<file path="config.mk">
export PLATFORM = ihp-sg13g2
export DESIGN_NAME = wb_arbiter
export DESIGN_NICKNAME = d
export VERILOG_FILES = /design/src/rtl/wb_pkg.sv /design/src/rtl/wb_fifo.sv /design/src/rtl/wb_arbiter.sv
export SDC_FILE = /design/constraint.sdc
export NUM_CORES = 1
export LEC_CHECK = 0
export BUFFER_PORTS_ARGS = -buffer_cell sg13g2_buf_2
export CORE_ASPECT_RATIO = 0.8
export CORE_MARGIN = 18
export CORE_UTILIZATION = 37
export DETAILED_ROUTE_END_ITERATION = 10
export PLACE_DENSITY = 0.68
export SLEW_MARGIN = 30
export SYNTH_ARGS = -nofsm -noshare
export SYNTH_HDL_FRONTEND = slang
export SYNTH_SLANG_ARGS = --single-unit
</file>
<file path="constraint.sdc">
create_clock -name clk -period 1.5 [get_ports clk]
set_clock_uncertainty 0.05 [all_clocks]
set_input_delay 0.15 -clock clk [delete_from_list [all_inputs] [get_ports clk]]
set_output_delay 0.15 -clock clk [all_outputs]
set_load 0.01 [all_outputs]
</file>
<file path="src/rtl/wb_pkg.sv">
// Shared types and constants for the writeback arbiter and its result FIFO.
package wb_pkg;

  localparam int NUM_TRD    = 8;
  localparam int TRD_W      = $clog2(NUM_TRD);
  localparam int RO_REG_MAX = 1;
  // Width of the data field held in a buffered entry; the arbiter's DATA_W
  // must not exceed it.
  localparam int WB_DATA_W  = 32;

  typedef struct packed {
    logic [TRD_W-1:0]     trd;
    logic [4:0]           rd;
    logic [WB_DATA_W-1:0] data;
    logic                 live;
  } wb_entry_t;

  // r0 and r1 are read-only, so writes aimed at them are dropped.
  function automatic logic is_ro_reg(input logic [4:0] r);
    return r <= 5'(RO_REG_MAX);
  endfunction

endpackage

</file>
<file path="src/rtl/wb_fifo.sv">
// Circular buffer of long-unit results. Entries carry a live bit that can be
// cleared in place by a (thread, register) match or by a whole-thread kill;
// dead entries keep their slot until popped. Optional macro WB_STATS_EN adds a
// per-cycle count of entries killed.
module wb_fifo
  import wb_pkg::*;
#(
  parameter int  DEPTH = 4,
  localparam int PTR_W = $clog2(DEPTH),
  localparam int CNT_W = PTR_W + 1
) (
  input  logic             clk,
  input  logic             rst,
  input  logic             push,
  input  wb_entry_t        push_entry,
  input  logic             pop,
  input  logic             kill_en,
  input  logic [TRD_W-1:0] kill_trd,
  input  logic [4:0]       kill_rd,
  input  logic             kill_thr_en,
  input  logic [TRD_W-1:0] kill_thr,
  output wb_entry_t        head,
  output logic [CNT_W-1:0] cnt
`ifdef WB_STATS_EN
  ,
  output logic [CNT_W-1:0] kill_num
`endif
);

  wb_entry_t        mem [DEPTH];
  logic [PTR_W-1:0] rd_ptr;
  logic [PTR_W-1:0] wr_ptr;
  logic [DEPTH-1:0] kill_hit;
  logic             do_push;
  logic             do_pop;

  assign do_push = push && (cnt != CNT_W'(DEPTH));
  assign do_pop  = pop && (cnt != '0);
  assign head    = mem[rd_ptr];

  // Live entries hit by either kill source; free slots are never live.
  always_comb begin
    kill_hit = '0;
    for (int i = 0; i < DEPTH; i++) begin
      kill_hit[i] = mem[i].live &&
                    ((kill_en && mem[i].trd == kill_trd && mem[i].rd == kill_rd) ||
                     (kill_thr_en && mem[i].trd == kill_thr));
    end
  end

`ifdef WB_STATS_EN
  // Number of entries killed this cycle.
  always_comb begin
    kill_num = '0;
    for (int i = 0; i < DEPTH; i++) begin
      kill_num = kill_num + CNT_W'(kill_hit[i]);
    end
  end
`endif

  // Storage, pointers and occupancy; popped slots drop their live bit.
  always_ff @(posedge clk) begin
    if (rst) begin
      rd_ptr <= '0;
      wr_ptr <= '0;
      cnt    <= '0;
      for (int i = 0; i < DEPTH; i++) begin
        mem[i].live <= 1'b0;
      end
    end else begin
      for (int i = 0; i < DEPTH; i++) begin
        if (kill_hit[i]) mem[i].live <= 1'b0;
      end
      if (do_pop) begin
        mem[rd_ptr].live <= 1'b0;
        rd_ptr           <= rd_ptr + PTR_W'(1);
      end
      if (do_push) begin
        mem[wr_ptr] <= push_entry;
        wr_ptr      <= wr_ptr + PTR_W'(1);
      end
      case ({do_push, do_pop})
        2'b10:   cnt <= cnt + CNT_W'(1);
        2'b01:   cnt <= cnt - CNT_W'(1);
        default: cnt <= cnt;
      endcase
    end
  end

endmodule

</file>
<file path="src/rtl/wb_arbiter.sv">
// Writeback arbiter: merges the single-cycle ALU pipe (always priority) and
// buffered long-unit results into the register file write port, keeping
// write-after-write order and discarding writes for threads being
// re-initialised. Optional macro WB_STATS_EN adds stall_cnt and kill_cnt.
module wb_arbiter
  import wb_pkg::*;
#(
  parameter int  FIFO_DEPTH = 4,
  parameter int  DATA_W     = 32,
  localparam int CNT_W      = $clog2(FIFO_DEPTH) + 1
) (
  input  logic              clk,
  input  logic              rst,
  input  logic              alu_valid,
  input  logic [2:0]        alu_trd,
  input  logic [4:0]        alu_reg,
  input  logic [DATA_W-1:0] alu_data,
  input  logic              lu_valid,
  output logic              lu_ready,
  input  logic [2:0]        lu_trd,
  input  logic [4:0]        lu_reg,
  input  logic [DATA_W-1:0] lu_data,
  input  logic              init,
  input  logic [2:0]        new_trd,
  output logic              wr_en,
  output logic [2:0]        wr_trd,
  output logic [4:0]        reg_wr,
  output logic [DATA_W-1:0] wr_data,
  output logic [CNT_W-1:0]  fifo_cnt
`ifdef WB_STATS_EN
  ,
  output logic [15:0]       stall_cnt,
  output logic [15:0]       kill_cnt
`endif
);

  logic      alu_win;
  logic      fifo_empty;
  logic      push;
  logic      push_dead;
  logic      pop;
  logic      head_emit;
  wb_entry_t push_entry;
  wb_entry_t head;

  // An ALU write for a thread under init never wins, so the slot can drain
  // the FIFO instead.
  assign alu_win    = alu_valid && !is_ro_reg(alu_reg) &&
                      !(init && alu_trd == new_trd);
  assign fifo_empty = (fifo_cnt == '0);
  // No full-bypass: a pop in the same cycle does not reopen the FIFO.
  assign lu_ready   = (fifo_cnt < CNT_W'(FIFO_DEPTH));
  // Read-only targets complete the handshake but are never enqueued.
  assign push       = lu_valid && lu_ready && !is_ro_reg(lu_reg);
  // A result superseded by the same-cycle ALU write or by init enters dead.
  assign push_dead  = (alu_win && alu_trd == lu_trd && alu_reg == lu_reg) ||
                      (init && lu_trd == new_trd);
  assign push_entry = '{trd: lu_trd, rd: lu_reg, data: WB_DATA_W'(lu_data),
                        live: !push_dead};
  assign pop        = !alu_win && !fifo_empty;
  // The head is also suppressed when init hits its thread in the pop cycle.
  assign head_emit  = pop && head.live && !(init && head.trd == new_trd);

  wb_fifo #(.DEPTH(FIFO_DEPTH)) u_fifo (
    .clk         (clk),
    .rst         (rst),
    .push        (push),
    .push_entry  (push_entry),
    .pop         (pop),
    .kill_en     (alu_win),
    .kill_trd    (alu_trd),
    .kill_rd     (alu_reg),
    .kill_thr_en (init),
    .kill_thr    (new_trd),
    .head        (head),
    .cnt         (fifo_cnt)
`ifdef WB_STATS_EN
    ,
    .kill_num    (fifo_kill_num)
`endif
  );

  // Registered write port; payload holds its last value while idle.
  always_ff @(posedge clk) begin
    if (rst) begin
      wr_en   <= 1'b0;
      wr_trd  <= '0;
      reg_wr  <= '0;
      wr_data <= '0;
    end else if (alu_win) begin
      wr_en   <= 1'b1;
      wr_trd  <= alu_trd;
      reg_wr  <= alu_reg;
      wr_data <= alu_data;
    end else if (head_emit) begin
      wr_en   <= 1'b1;
      wr_trd  <= head.trd;
      reg_wr  <= head.rd;
      wr_data <= DATA_W'(head.data);
    end else begin
      wr_en   <= 1'b0;
    end
  end

`ifdef WB_STATS_EN
  logic [CNT_W-1:0] fifo_kill_num;
  logic [16:0]      kill_sum;

  assign kill_sum = {1'b0, kill_cnt} + 17'(fifo_kill_num) + 17'(push && push_dead);

  // Saturating counters of ALU-over-FIFO stalls and killed entries.
  always_ff @(posedge clk) begin
    if (rst) begin
      stall_cnt <= '0;
      kill_cnt  <= '0;
    end else begin
      if (!fifo_empty && alu_win && stall_cnt != 16'hFFFF) begin
        stall_cnt <= stall_cnt + 16'd1;
      end
      kill_cnt <= kill_sum[16] ? 16'hFFFF : kill_sum[15:0];
    end
  end
`endif

endmodule

</file>
=== Word-level counts from Yosys, hierarchy flattened ===
Memory sizes are Yosys's and may differ from the RTL's. A register that Yosys moved wholly into a read port is not among the register bits.
Cells that the tools add are included.

* $add $sub $neg: 4
* Order comparisons: 3
* Equality and inequality tests: 20
* Muxes and demuxes: 35
* Bitwise gates (word level): 4
* Reduce and logical (&&, ||, !) cells: 46

{| class="wikitable"
|+ Operators with widths
! operator !! number
|-
| $mux W32 || 2
|-
| $eq A3 B3 Y1 || 12
|-
| $logic_and A1 B1 Y1 || 30
|-
| $mux W1 || 26
|-
| $eq A5 B5 Y1 || 5
|-
| $le A5 B1 Y1 const B || 2
|-
| $mux W5 || 2
|-
| $logic_not A1 Y1 || 7
|-
| $mux W3 || 2
|-
| $pmux W3 S2 || 1
|-
| $logic_or A1 B1 Y1 || 5
|-
| $add A2 B1 Y2 const B || 2
|-
| $mux W2 || 2
|-
| $or A1 B1 Y1 || 4
|-
| $reduce_bool A2 Y1 || 2
|-
| $add A3 B1 Y3 const B || 1
|-
| $logic_not A3 Y1 || 1
|-
| $lt A3 B3 Y1 const B || 1
|-
| $ne A3 B3 Y1 const B || 1
|-
| $reduce_bool A3 Y1 || 1
|-
| $sub A3 B1 Y3 const B || 1
|-
| $eq A2 B1 Y1 const B || 1
|-
| $eq A2 B2 Y1 const B || 1
|}

* Bits in registers: 48
* Bits in writable memories: 164
* Input port bits: 88
* Output and inout bits: 45
* Word-level logic and storage cells: 120
* Memories kept: 1

{| class="wikitable"
|+ Memory list
! memory !! depth !! bits a word !! rd ports !! clocked after Yosys merged registers in !! write ports !! RTL line !! source
|-
| u_fifo.mem || 4 || 41 || 5 || 1 || 6 || wb_fifo.sv:30 || <nowiki>wb_entry_t mem [DEPTH];</nowiki>
|}

=== Longest topological paths before layout ===
Gate-level depths: netlist (run 1).

* Word-level depth: 12
* Gate-level depth with buffers: 10
* Depth with buffers taken out: 5

=== Cells and area by module ===
A second synthesis (run 1) with hierarchy kept.

* Cell total of the unflattened synthesis: 858
* Area, all modules: 20450.4 um^2

{| class="wikitable"
|+ By module, submodules not included
! module !! instances !! cells each !! area each (um^2) !! sequential area each (um^2)
|-
| wb_fifo || 1 || 535 || 15371.6 || 8475.1
|-
| wb_arbiter || 1 || 323 || 5078.8 || 2008.5
|}

=== Least setup slack after synthesis (run 1) ===
Ideal clock, no wire load.

* Path type: reg2reg
* Start point: register with a tool-made name
* End point: register wr_data[10]
* Setup time: 0.138 ns
* Data arrival time: 1.357 ns
* Required time: 1.312 ns
* Path slack: -0.045 ns
* Stages on the path, launching flop included: 10
* Path buffers: 4
* Clock period less this slack: 1.545 ns
* Cells stage by stage: dfrbpq_1 > buf_16 > mux4_1 > xnor2_1 > and4_1 > buf_8 > o21ai_1 > buf_8 > buf_16 > a221oi_1

{| class="wikitable"
|+ RTL lines
! what !! RTL line !! source
|-
| end signal, assigned || wb_arbiter.sv:94 || <nowiki>wr_data <= alu_data;</nowiki>
|-
| end signal, assigned || wb_arbiter.sv:99 || <nowiki>wr_data <= DATA_W'(head.data);</nowiki>
|-
| end, declared || wb_arbiter.sv:28 || <nowiki>output logic [DATA_W-1:0] wr_data,</nowiki>
|}

==> results of run 1 <==
## path summary, 6_finish.rpt
path | from | endpoint | slack (ns) | cells after the start
worst max-delay path | flip-flop | wr_data[13]$_SDFFE_PP0P_ | -0.05 | 8
worst min-delay path | lu_data[14] | u_fifo.mem[3][15]$_DFFE_PP_ | 0.02 | 2
worst max register to register | flip-flop | wr_data[13]$_SDFFE_PP0P_ | -0.05 | 8
worst min register to register | u_fifo.mem[0][27]$_DFFE_PP_ | u_fifo.mem[0][27]$_DFFE_PP_ | 0.27 | 1
## power by group
part / internal, W / switching (W) / total [W]
Sequential: 0.00974 / 0.000602 / 0.0103
Combinational: 0.00215 / 0.00138 / 0.00352
Clock: 0.00294 / 0.00167 / 0.00462
## final cells by class
cell class	count	area (µm²)
inverter	9	48.99
multi-input combinational	529	8176
clock buffer	33	1388
sequential	214	10490
tie	214	1553
fill	2923	27130
timing repair buffer	320	3732
clock inverter	1	7.258
## stage by stage
stage | cell area, µm² | total power, W | setup slack, ns | setup TNS, ns
floorplan | 21200 | 0.01266 | -0.02461 | -0.7121
global placement | 23260 | 0.01366 | -0.06125 | -0.2046
detailed placement | 23270 | 0.01372 | -0.1305 | -1.268
CTS | 25080 | 0.01845 | -0.03527 | -0.2120
global route | 25390 | 0.01915 | -0.1082 | -2.525
finish | 25390 | 0.01848 | -0.04825 | -0.3164
## state kept, by name (all words and copies together) (netlist names), named ones only
register / flops
wr_data: 32
u_fifo.rd_ptr: 2
u_fifo.cnt: 3
u_fifo.wr_ptr: 2
reg_wr: 5
wr_en: 1
wr_trd: 3
u_fifo.mem: 164
## cell families (layout without fill, tap and decap cells)
kind of cell	count (synthesis)	after routing	synth area share
AOI/OAI and AO/OA	148	148	0.08696
xor gates and xnor gates	66	66	0.04874
buffers and inverters	99	363	0.05059
DFF	214	214	0.5334
muxes	201	201	0.2272
other	1	214	0.0003693
and+or+nand+nor	114	114	0.05271
## layout by cell type (no fill, tap or decap), drive strengths merged, types with 15 or more instances in the layout
cell         netlist  routed
xnor2             41      41
mux2             160     160
o21ai             53      53
dfrbpq           214     214
tiehi              1     214
a221oi            42      42
nor2              45      45
buf               90     329
xor2              25      25
mux4              41      41
nand4             16      16
dlygate4sd3        0      24
a21oi             15      15
a21o              38      38
## layer usage
layer / global-route usage / vias to the layer above
Metal2: 0.1680 / 3492
Metal3: 0.1389 / 83
Metal1: - / 4052
Metal4: 0.001210 / 0
Metal5: 0 / -
## timing repair
action / in CTS / in global routing
resized for setup: 8 / 15
setup buffers: 12 / 8
hold endpoints to repair: 43 / 17
endpoints found under the setup margin: 29 / 66
hold buffers: 16 / 8
cloned: 0 / 0
pin swaps: 5 / 23
==> flow_summary.ini, run 1 <==
[synthesis]
postSynthCellCount = 843
yosysMostFrequentCell = dfrbpq_1
syn_avg_cell_area_um2 = 23.31
synth_ff_type = dfrbpq_1
synth_seq_area_share = 0.5334
ys_warn_count = 1
synth_area_leaders = dfrbpq_1, mux2_1, mux4_1
yosys_register_bits = 214
synth_area_um2 = 19650
synth.distinct_cells = 33
synth_top_area_cell = dfrbpq_1
synth.top_cell.area_share = 0.5334
ys_top_cells_by_count = dfrbpq_1, mux2_1, o21ai_1, nor2_1, a221oi_1

[status]
violations = negative setup slack
status = finished with violations

[die]
fp.coreArea_um2 = 52520
die_area_um2 = 71110
tap_cells = 0
start_util = 0.3742
die_h_um = 242.1
ios = 133
die_w_um = 293.7
rows = 54

[clock_network]
htree_levels = 2
cts_tree = done
clock-sinks = 214
worstSkewPairLatency_ns = 0.31
cts_buffers = 32
clockBufferDepth = 3
cts_root_buf = buf_8
clk_pin_slew_ns = 0.03

[detailed_routing]
drt-metal2-wl_mm = 20.69
drt-wirelength-per-cell_um = 31.67
wl_metal3_mm = 20.63
drtPass1Iterations = 4
ant_nets = 0
vias = 7627
drc = 0
drtIter0Drc = 424
viasPerCell = 5.778
highest_layer = Metal4
totalWireLength_mm = 41.81
wl_metal4_um = 487

[placement]
portBuffers = 132
hpwl_mm = 32.57
finalWeightedCongestion = 0.5104
placedCellCount = 1246

[timing]
worst_slack_ns = -0.04825
finalHoldViolations = 0
max_freq_ghz = 0.6459
drv_fanout = 0
finalSetupViolations = 22
rsz0062_at_grt = true
worst_pin_slew_ns = 0.4064
slew_headroom = 0.8379
slew_violations = 0
whs_ns = 0.02487
fin_crit_sh = 1.032
period_minus_slack_ns = 1.548

[final_layout]
area_delta_synth_final_pct = 29.19
final_util = 0.4835
drive_gt1_frac = 0.1879
n_antenna_cell = 0
nets = 1408
final_cells = 1320

[global_route]
grt_overflow_total = 0
grt_max_degree = 9
track_usage = 0.07644
grt_first_pass_wirelength_mm = 62.50
grt_pass1_vias = 8481
grt_antenna_before_repair = 0

[setup_path]
cp_top_family = multiplexers
crit_path_start_kind = flip-flop
crit_top_cell = buf_16
crit_slowest_cell = mux4_1
required_ns = 1.60
criticalPathCategory = reg -> reg
cp_max_fo = 8
critPathMaxStageDelay_ns = 0.28
path_cells = mux4_1 -> xnor2_1 -> and4_1 -> o21ai_1 -> buf_8 -> buf_16 -> buf_16 -> a221oi_1
worst_ep_arrival_time_ns = 1.65
path_buf_inv = 3
cp-end-kind = flip-flop

[run]
drv_cap = 0

[power]
power_density_nw_per_um2 = 727.7
ir_drop_uv = 12760
p_leak_nw = 1879

[worst_hold_path]
hold_path_class = in -> reg
No activity file was read; power rests on OpenSTA's default activity.
==> run 2: changes to the inputs <==
--- a/config.mk
+++ b/config.mk
@@ -14,4 +14,5 @@
 export SLEW_MARGIN = 30
 export SYNTH_ARGS = -nofsm -noshare
 export SYNTH_HDL_FRONTEND = slang
+export SYNTH_HIERARCHICAL = 1
 export SYNTH_SLANG_ARGS = --single-unit
==> flow_summary.ini, run 2 <==
[placement]
placedCellCount = 1275
finalWeightedCongestion = 0.5202
portBuffers = 132
hpwl_mm = 32.80
place_area_um2 = 23540

[final_layout]
nets = 1466
regMostFlops = u_fifo/mem
final_cells = 1378
nFillCells = 3032
final_common_cell = tiehi
n_antenna_cell = 0
reg_top3 = u_fifo/mem (164), wr_data (32), reg_wr (5)
area_delta_synth_final_pct = 28.73
register_area_um2 = 10490
largest_reg_flops = 164
drive_gt1_frac = 0.1880
multi_input_area_um2 = 8243
final_cell_area_um2 = 26330
most-common-layout-cells = tiehi, dfrbpq_1, mux2_1, buf_2, buf_1

[setup_path]
path_cells = mux4_1 -> xnor2_1 -> and4_2 -> buf_4 -> buf_1 -> o21ai_1 -> a221oi_1
critPathMaxStageDelay_ns = 0.28
cp_top_family = simple AND/OR/NAND/NOR gates
cp_max_fo = 4
required_ns = 1.61
crit_path_start_kind = flip-flop
criticalPathCategory = reg -> reg
path_buf_inv = 2
worst_ep_arrival_time_ns = 1.66
cp-end-kind = flip-flop
crit_slowest_cell = and4_2

[detailed_routing]
drtPass1Iterations = 4
ant_nets = 0
wl_metal4_um = 694
wl_metal3_mm = 20.85
drtIter0Drc = 351
totalWireLength_mm = 42.29
drt-metal2-wl_mm = 20.70
drt-wirelength-per-cell_um = 30.69
drc = 0
viasPerCell = 5.827
vias = 8029

[global_route]
grt_overflow_total = 0
grt_antenna_before_repair = 0
grt_pass1_vias = 8899
track_usage = 0.07408
grt_max_degree = 9
grt_first_pass_wirelength_mm = 63.94

[clock_network]
clockBufferDepth = 3
cts_buffers = 32
cts_root_buf = buf_8
cts_tree = done
clk_pin_slew_ns = 0.03
worstSkewPairLatency_ns = 0.31
htree_levels = 2
clock-sinks = 214

[run]
drv_cap = 0

[status]
status = finished with violations
violations = negative setup slack

[die]
fp.coreArea_um2 = 54590
ios = 133
tap_cells = 0
die_w_um = 298.9
start_util = 0.3747
die_h_um = 246.3
die_area_um2 = 73600
rows = 55

[timing]
max_freq_ghz = 0.6443
drv_fanout = 0
rsz0062_at_grt = true
finalHoldViolations = 0
fin_crit_sh = 1.035
worst_pin_slew_ns = 0.3335
worst_slack_ns = -0.05211
finalSetupViolations = 30
slew_violations = 0
period_minus_slack_ns = 1.552
slew_headroom = 0.8670

[synthesis]
synth_top_area_cell = dfrbpq_1
ys_top_cells_by_count = dfrbpq_1, mux2_1, o21ai_1, inv_1, and3_1
yosys_register_bits = 214
synth.top_cell.area_share = 0.5126
synth_ff_type = dfrbpq_1
yosysMostFrequentCell = dfrbpq_1
synth_area_leaders = dfrbpq_1, mux2_1, mux4_1
synth.distinct_cells = 37
ys_warn_count = 4
synth_seq_area_share = 0.5126
synth_area_um2 = 20450
postSynthCellCount = 858
syn_avg_cell_area_um2 = 23.84

[worst_hold_path]
hold_path_class = in -> reg

[power]
power_density_nw_per_um2 = 661.4
p_leak_nw = 1965
ir_drop_uv = 13340
[run 2: metrics by stage]
step | hold slack [ns] | utilization | TNS, ns | setup slack, ns | total power [W]
after floorplan | 0.2110 | - | 0 | 0.03110 | 0.01179
after global placement | 0.2499 | 0.4312 | -6.652 | -0.1773 | 0.01255
after detailed placement | 0.2537 | 0.4312 | -10.03 | -0.1964 | 0.01262
after CTS | 0.0006121 | 0.4764 | -0.1012 | -0.02703 | 0.01736
after global routing | 0.0004131 | 0.4823 | -2.862 | -0.1181 | 0.01800
final | 0.01858 | 0.4823 | -0.6154 | -0.05211 | 0.01741
[run 2: worst paths after layout]
kind	start	to	slack, ns	cells past startpoint
setup reg to reg	flip-flop	wr_trd[0]$_SDFFE_PP0P_	-0.05	7
hold / removal	rst	u_fifo/rd_ptr[1]$_SDFFE_PP0P_	0.02	2
setup / recovery	flip-flop	wr_trd[0]$_SDFFE_PP0P_	-0.05	7
hold reg to reg	wr_data[18]$_SDFFE_PP0P_	wr_data[18]$_SDFFE_PP0P_	0.26	2
[run 2: final cells by class]
| type | instances | share of cell area |
|---|---|---|
| inverters | 46 | 0.009717 |
| flip-flops and latches | 214 | 0.3983 |
| multi-input cells | 517 | 0.3131 |
| clock inverters | 1 | 0.0002757 |
| clock buffers | 33 | 0.05272 |
| repair buffers | 353 | 0.1669 |
| tie cells | 214 | 0.05899 |
[run 2: kinds of logic after synthesis]
group	count (synthesis)	share of synthesized area
multiplexers	203	0.2202
AND/OR/NAND/NOR	115	0.06237
XOR/XNOR	65	0.04614
AO/OA/AOI/OAI	134	0.07419
flip-flops	214	0.5126
buffers and inverters	125	0.08375
other	2	0.0007098
[run 2: power breakdown]
group          switching [W]  total (W)  internal [W]
logic                0.00104    0.00267       0.00163
registers           0.000541     0.0101       0.00960
clock network        0.00165    0.00460       0.00294
total                0.00324     0.0174        0.0142
[run 2: metal layers]
layer	global-route usage	vias up	part of all wire
Metal5	0	-	0.0013
Metal4	0	2	0.016
Metal3	0.1347	99	0.49
Metal2	0.1639	3712	0.49
Metal1	-	4216	-
[run 2: worst reg2reg max path, stage by stage (launching register included)]
cell and delay [ns]:
dfrbpq_2 0.23, mux4_1 0.27, xnor2_1 0.12, and4_2 0.28, buf_4 0.14, buf_1 0.10, o21ai_1 0.08, a221oi_1 0.13
[run 2: repair_timing]
item / in CTS / in global routing
endpoints found under the setup margin: 41 / 76
endpoints found under the hold margin: 101 / 2
hold buffers: 57 / 2
pin swaps: 4 / 38
resized for setup: 8 / 28
setup buffers: 5 / 5
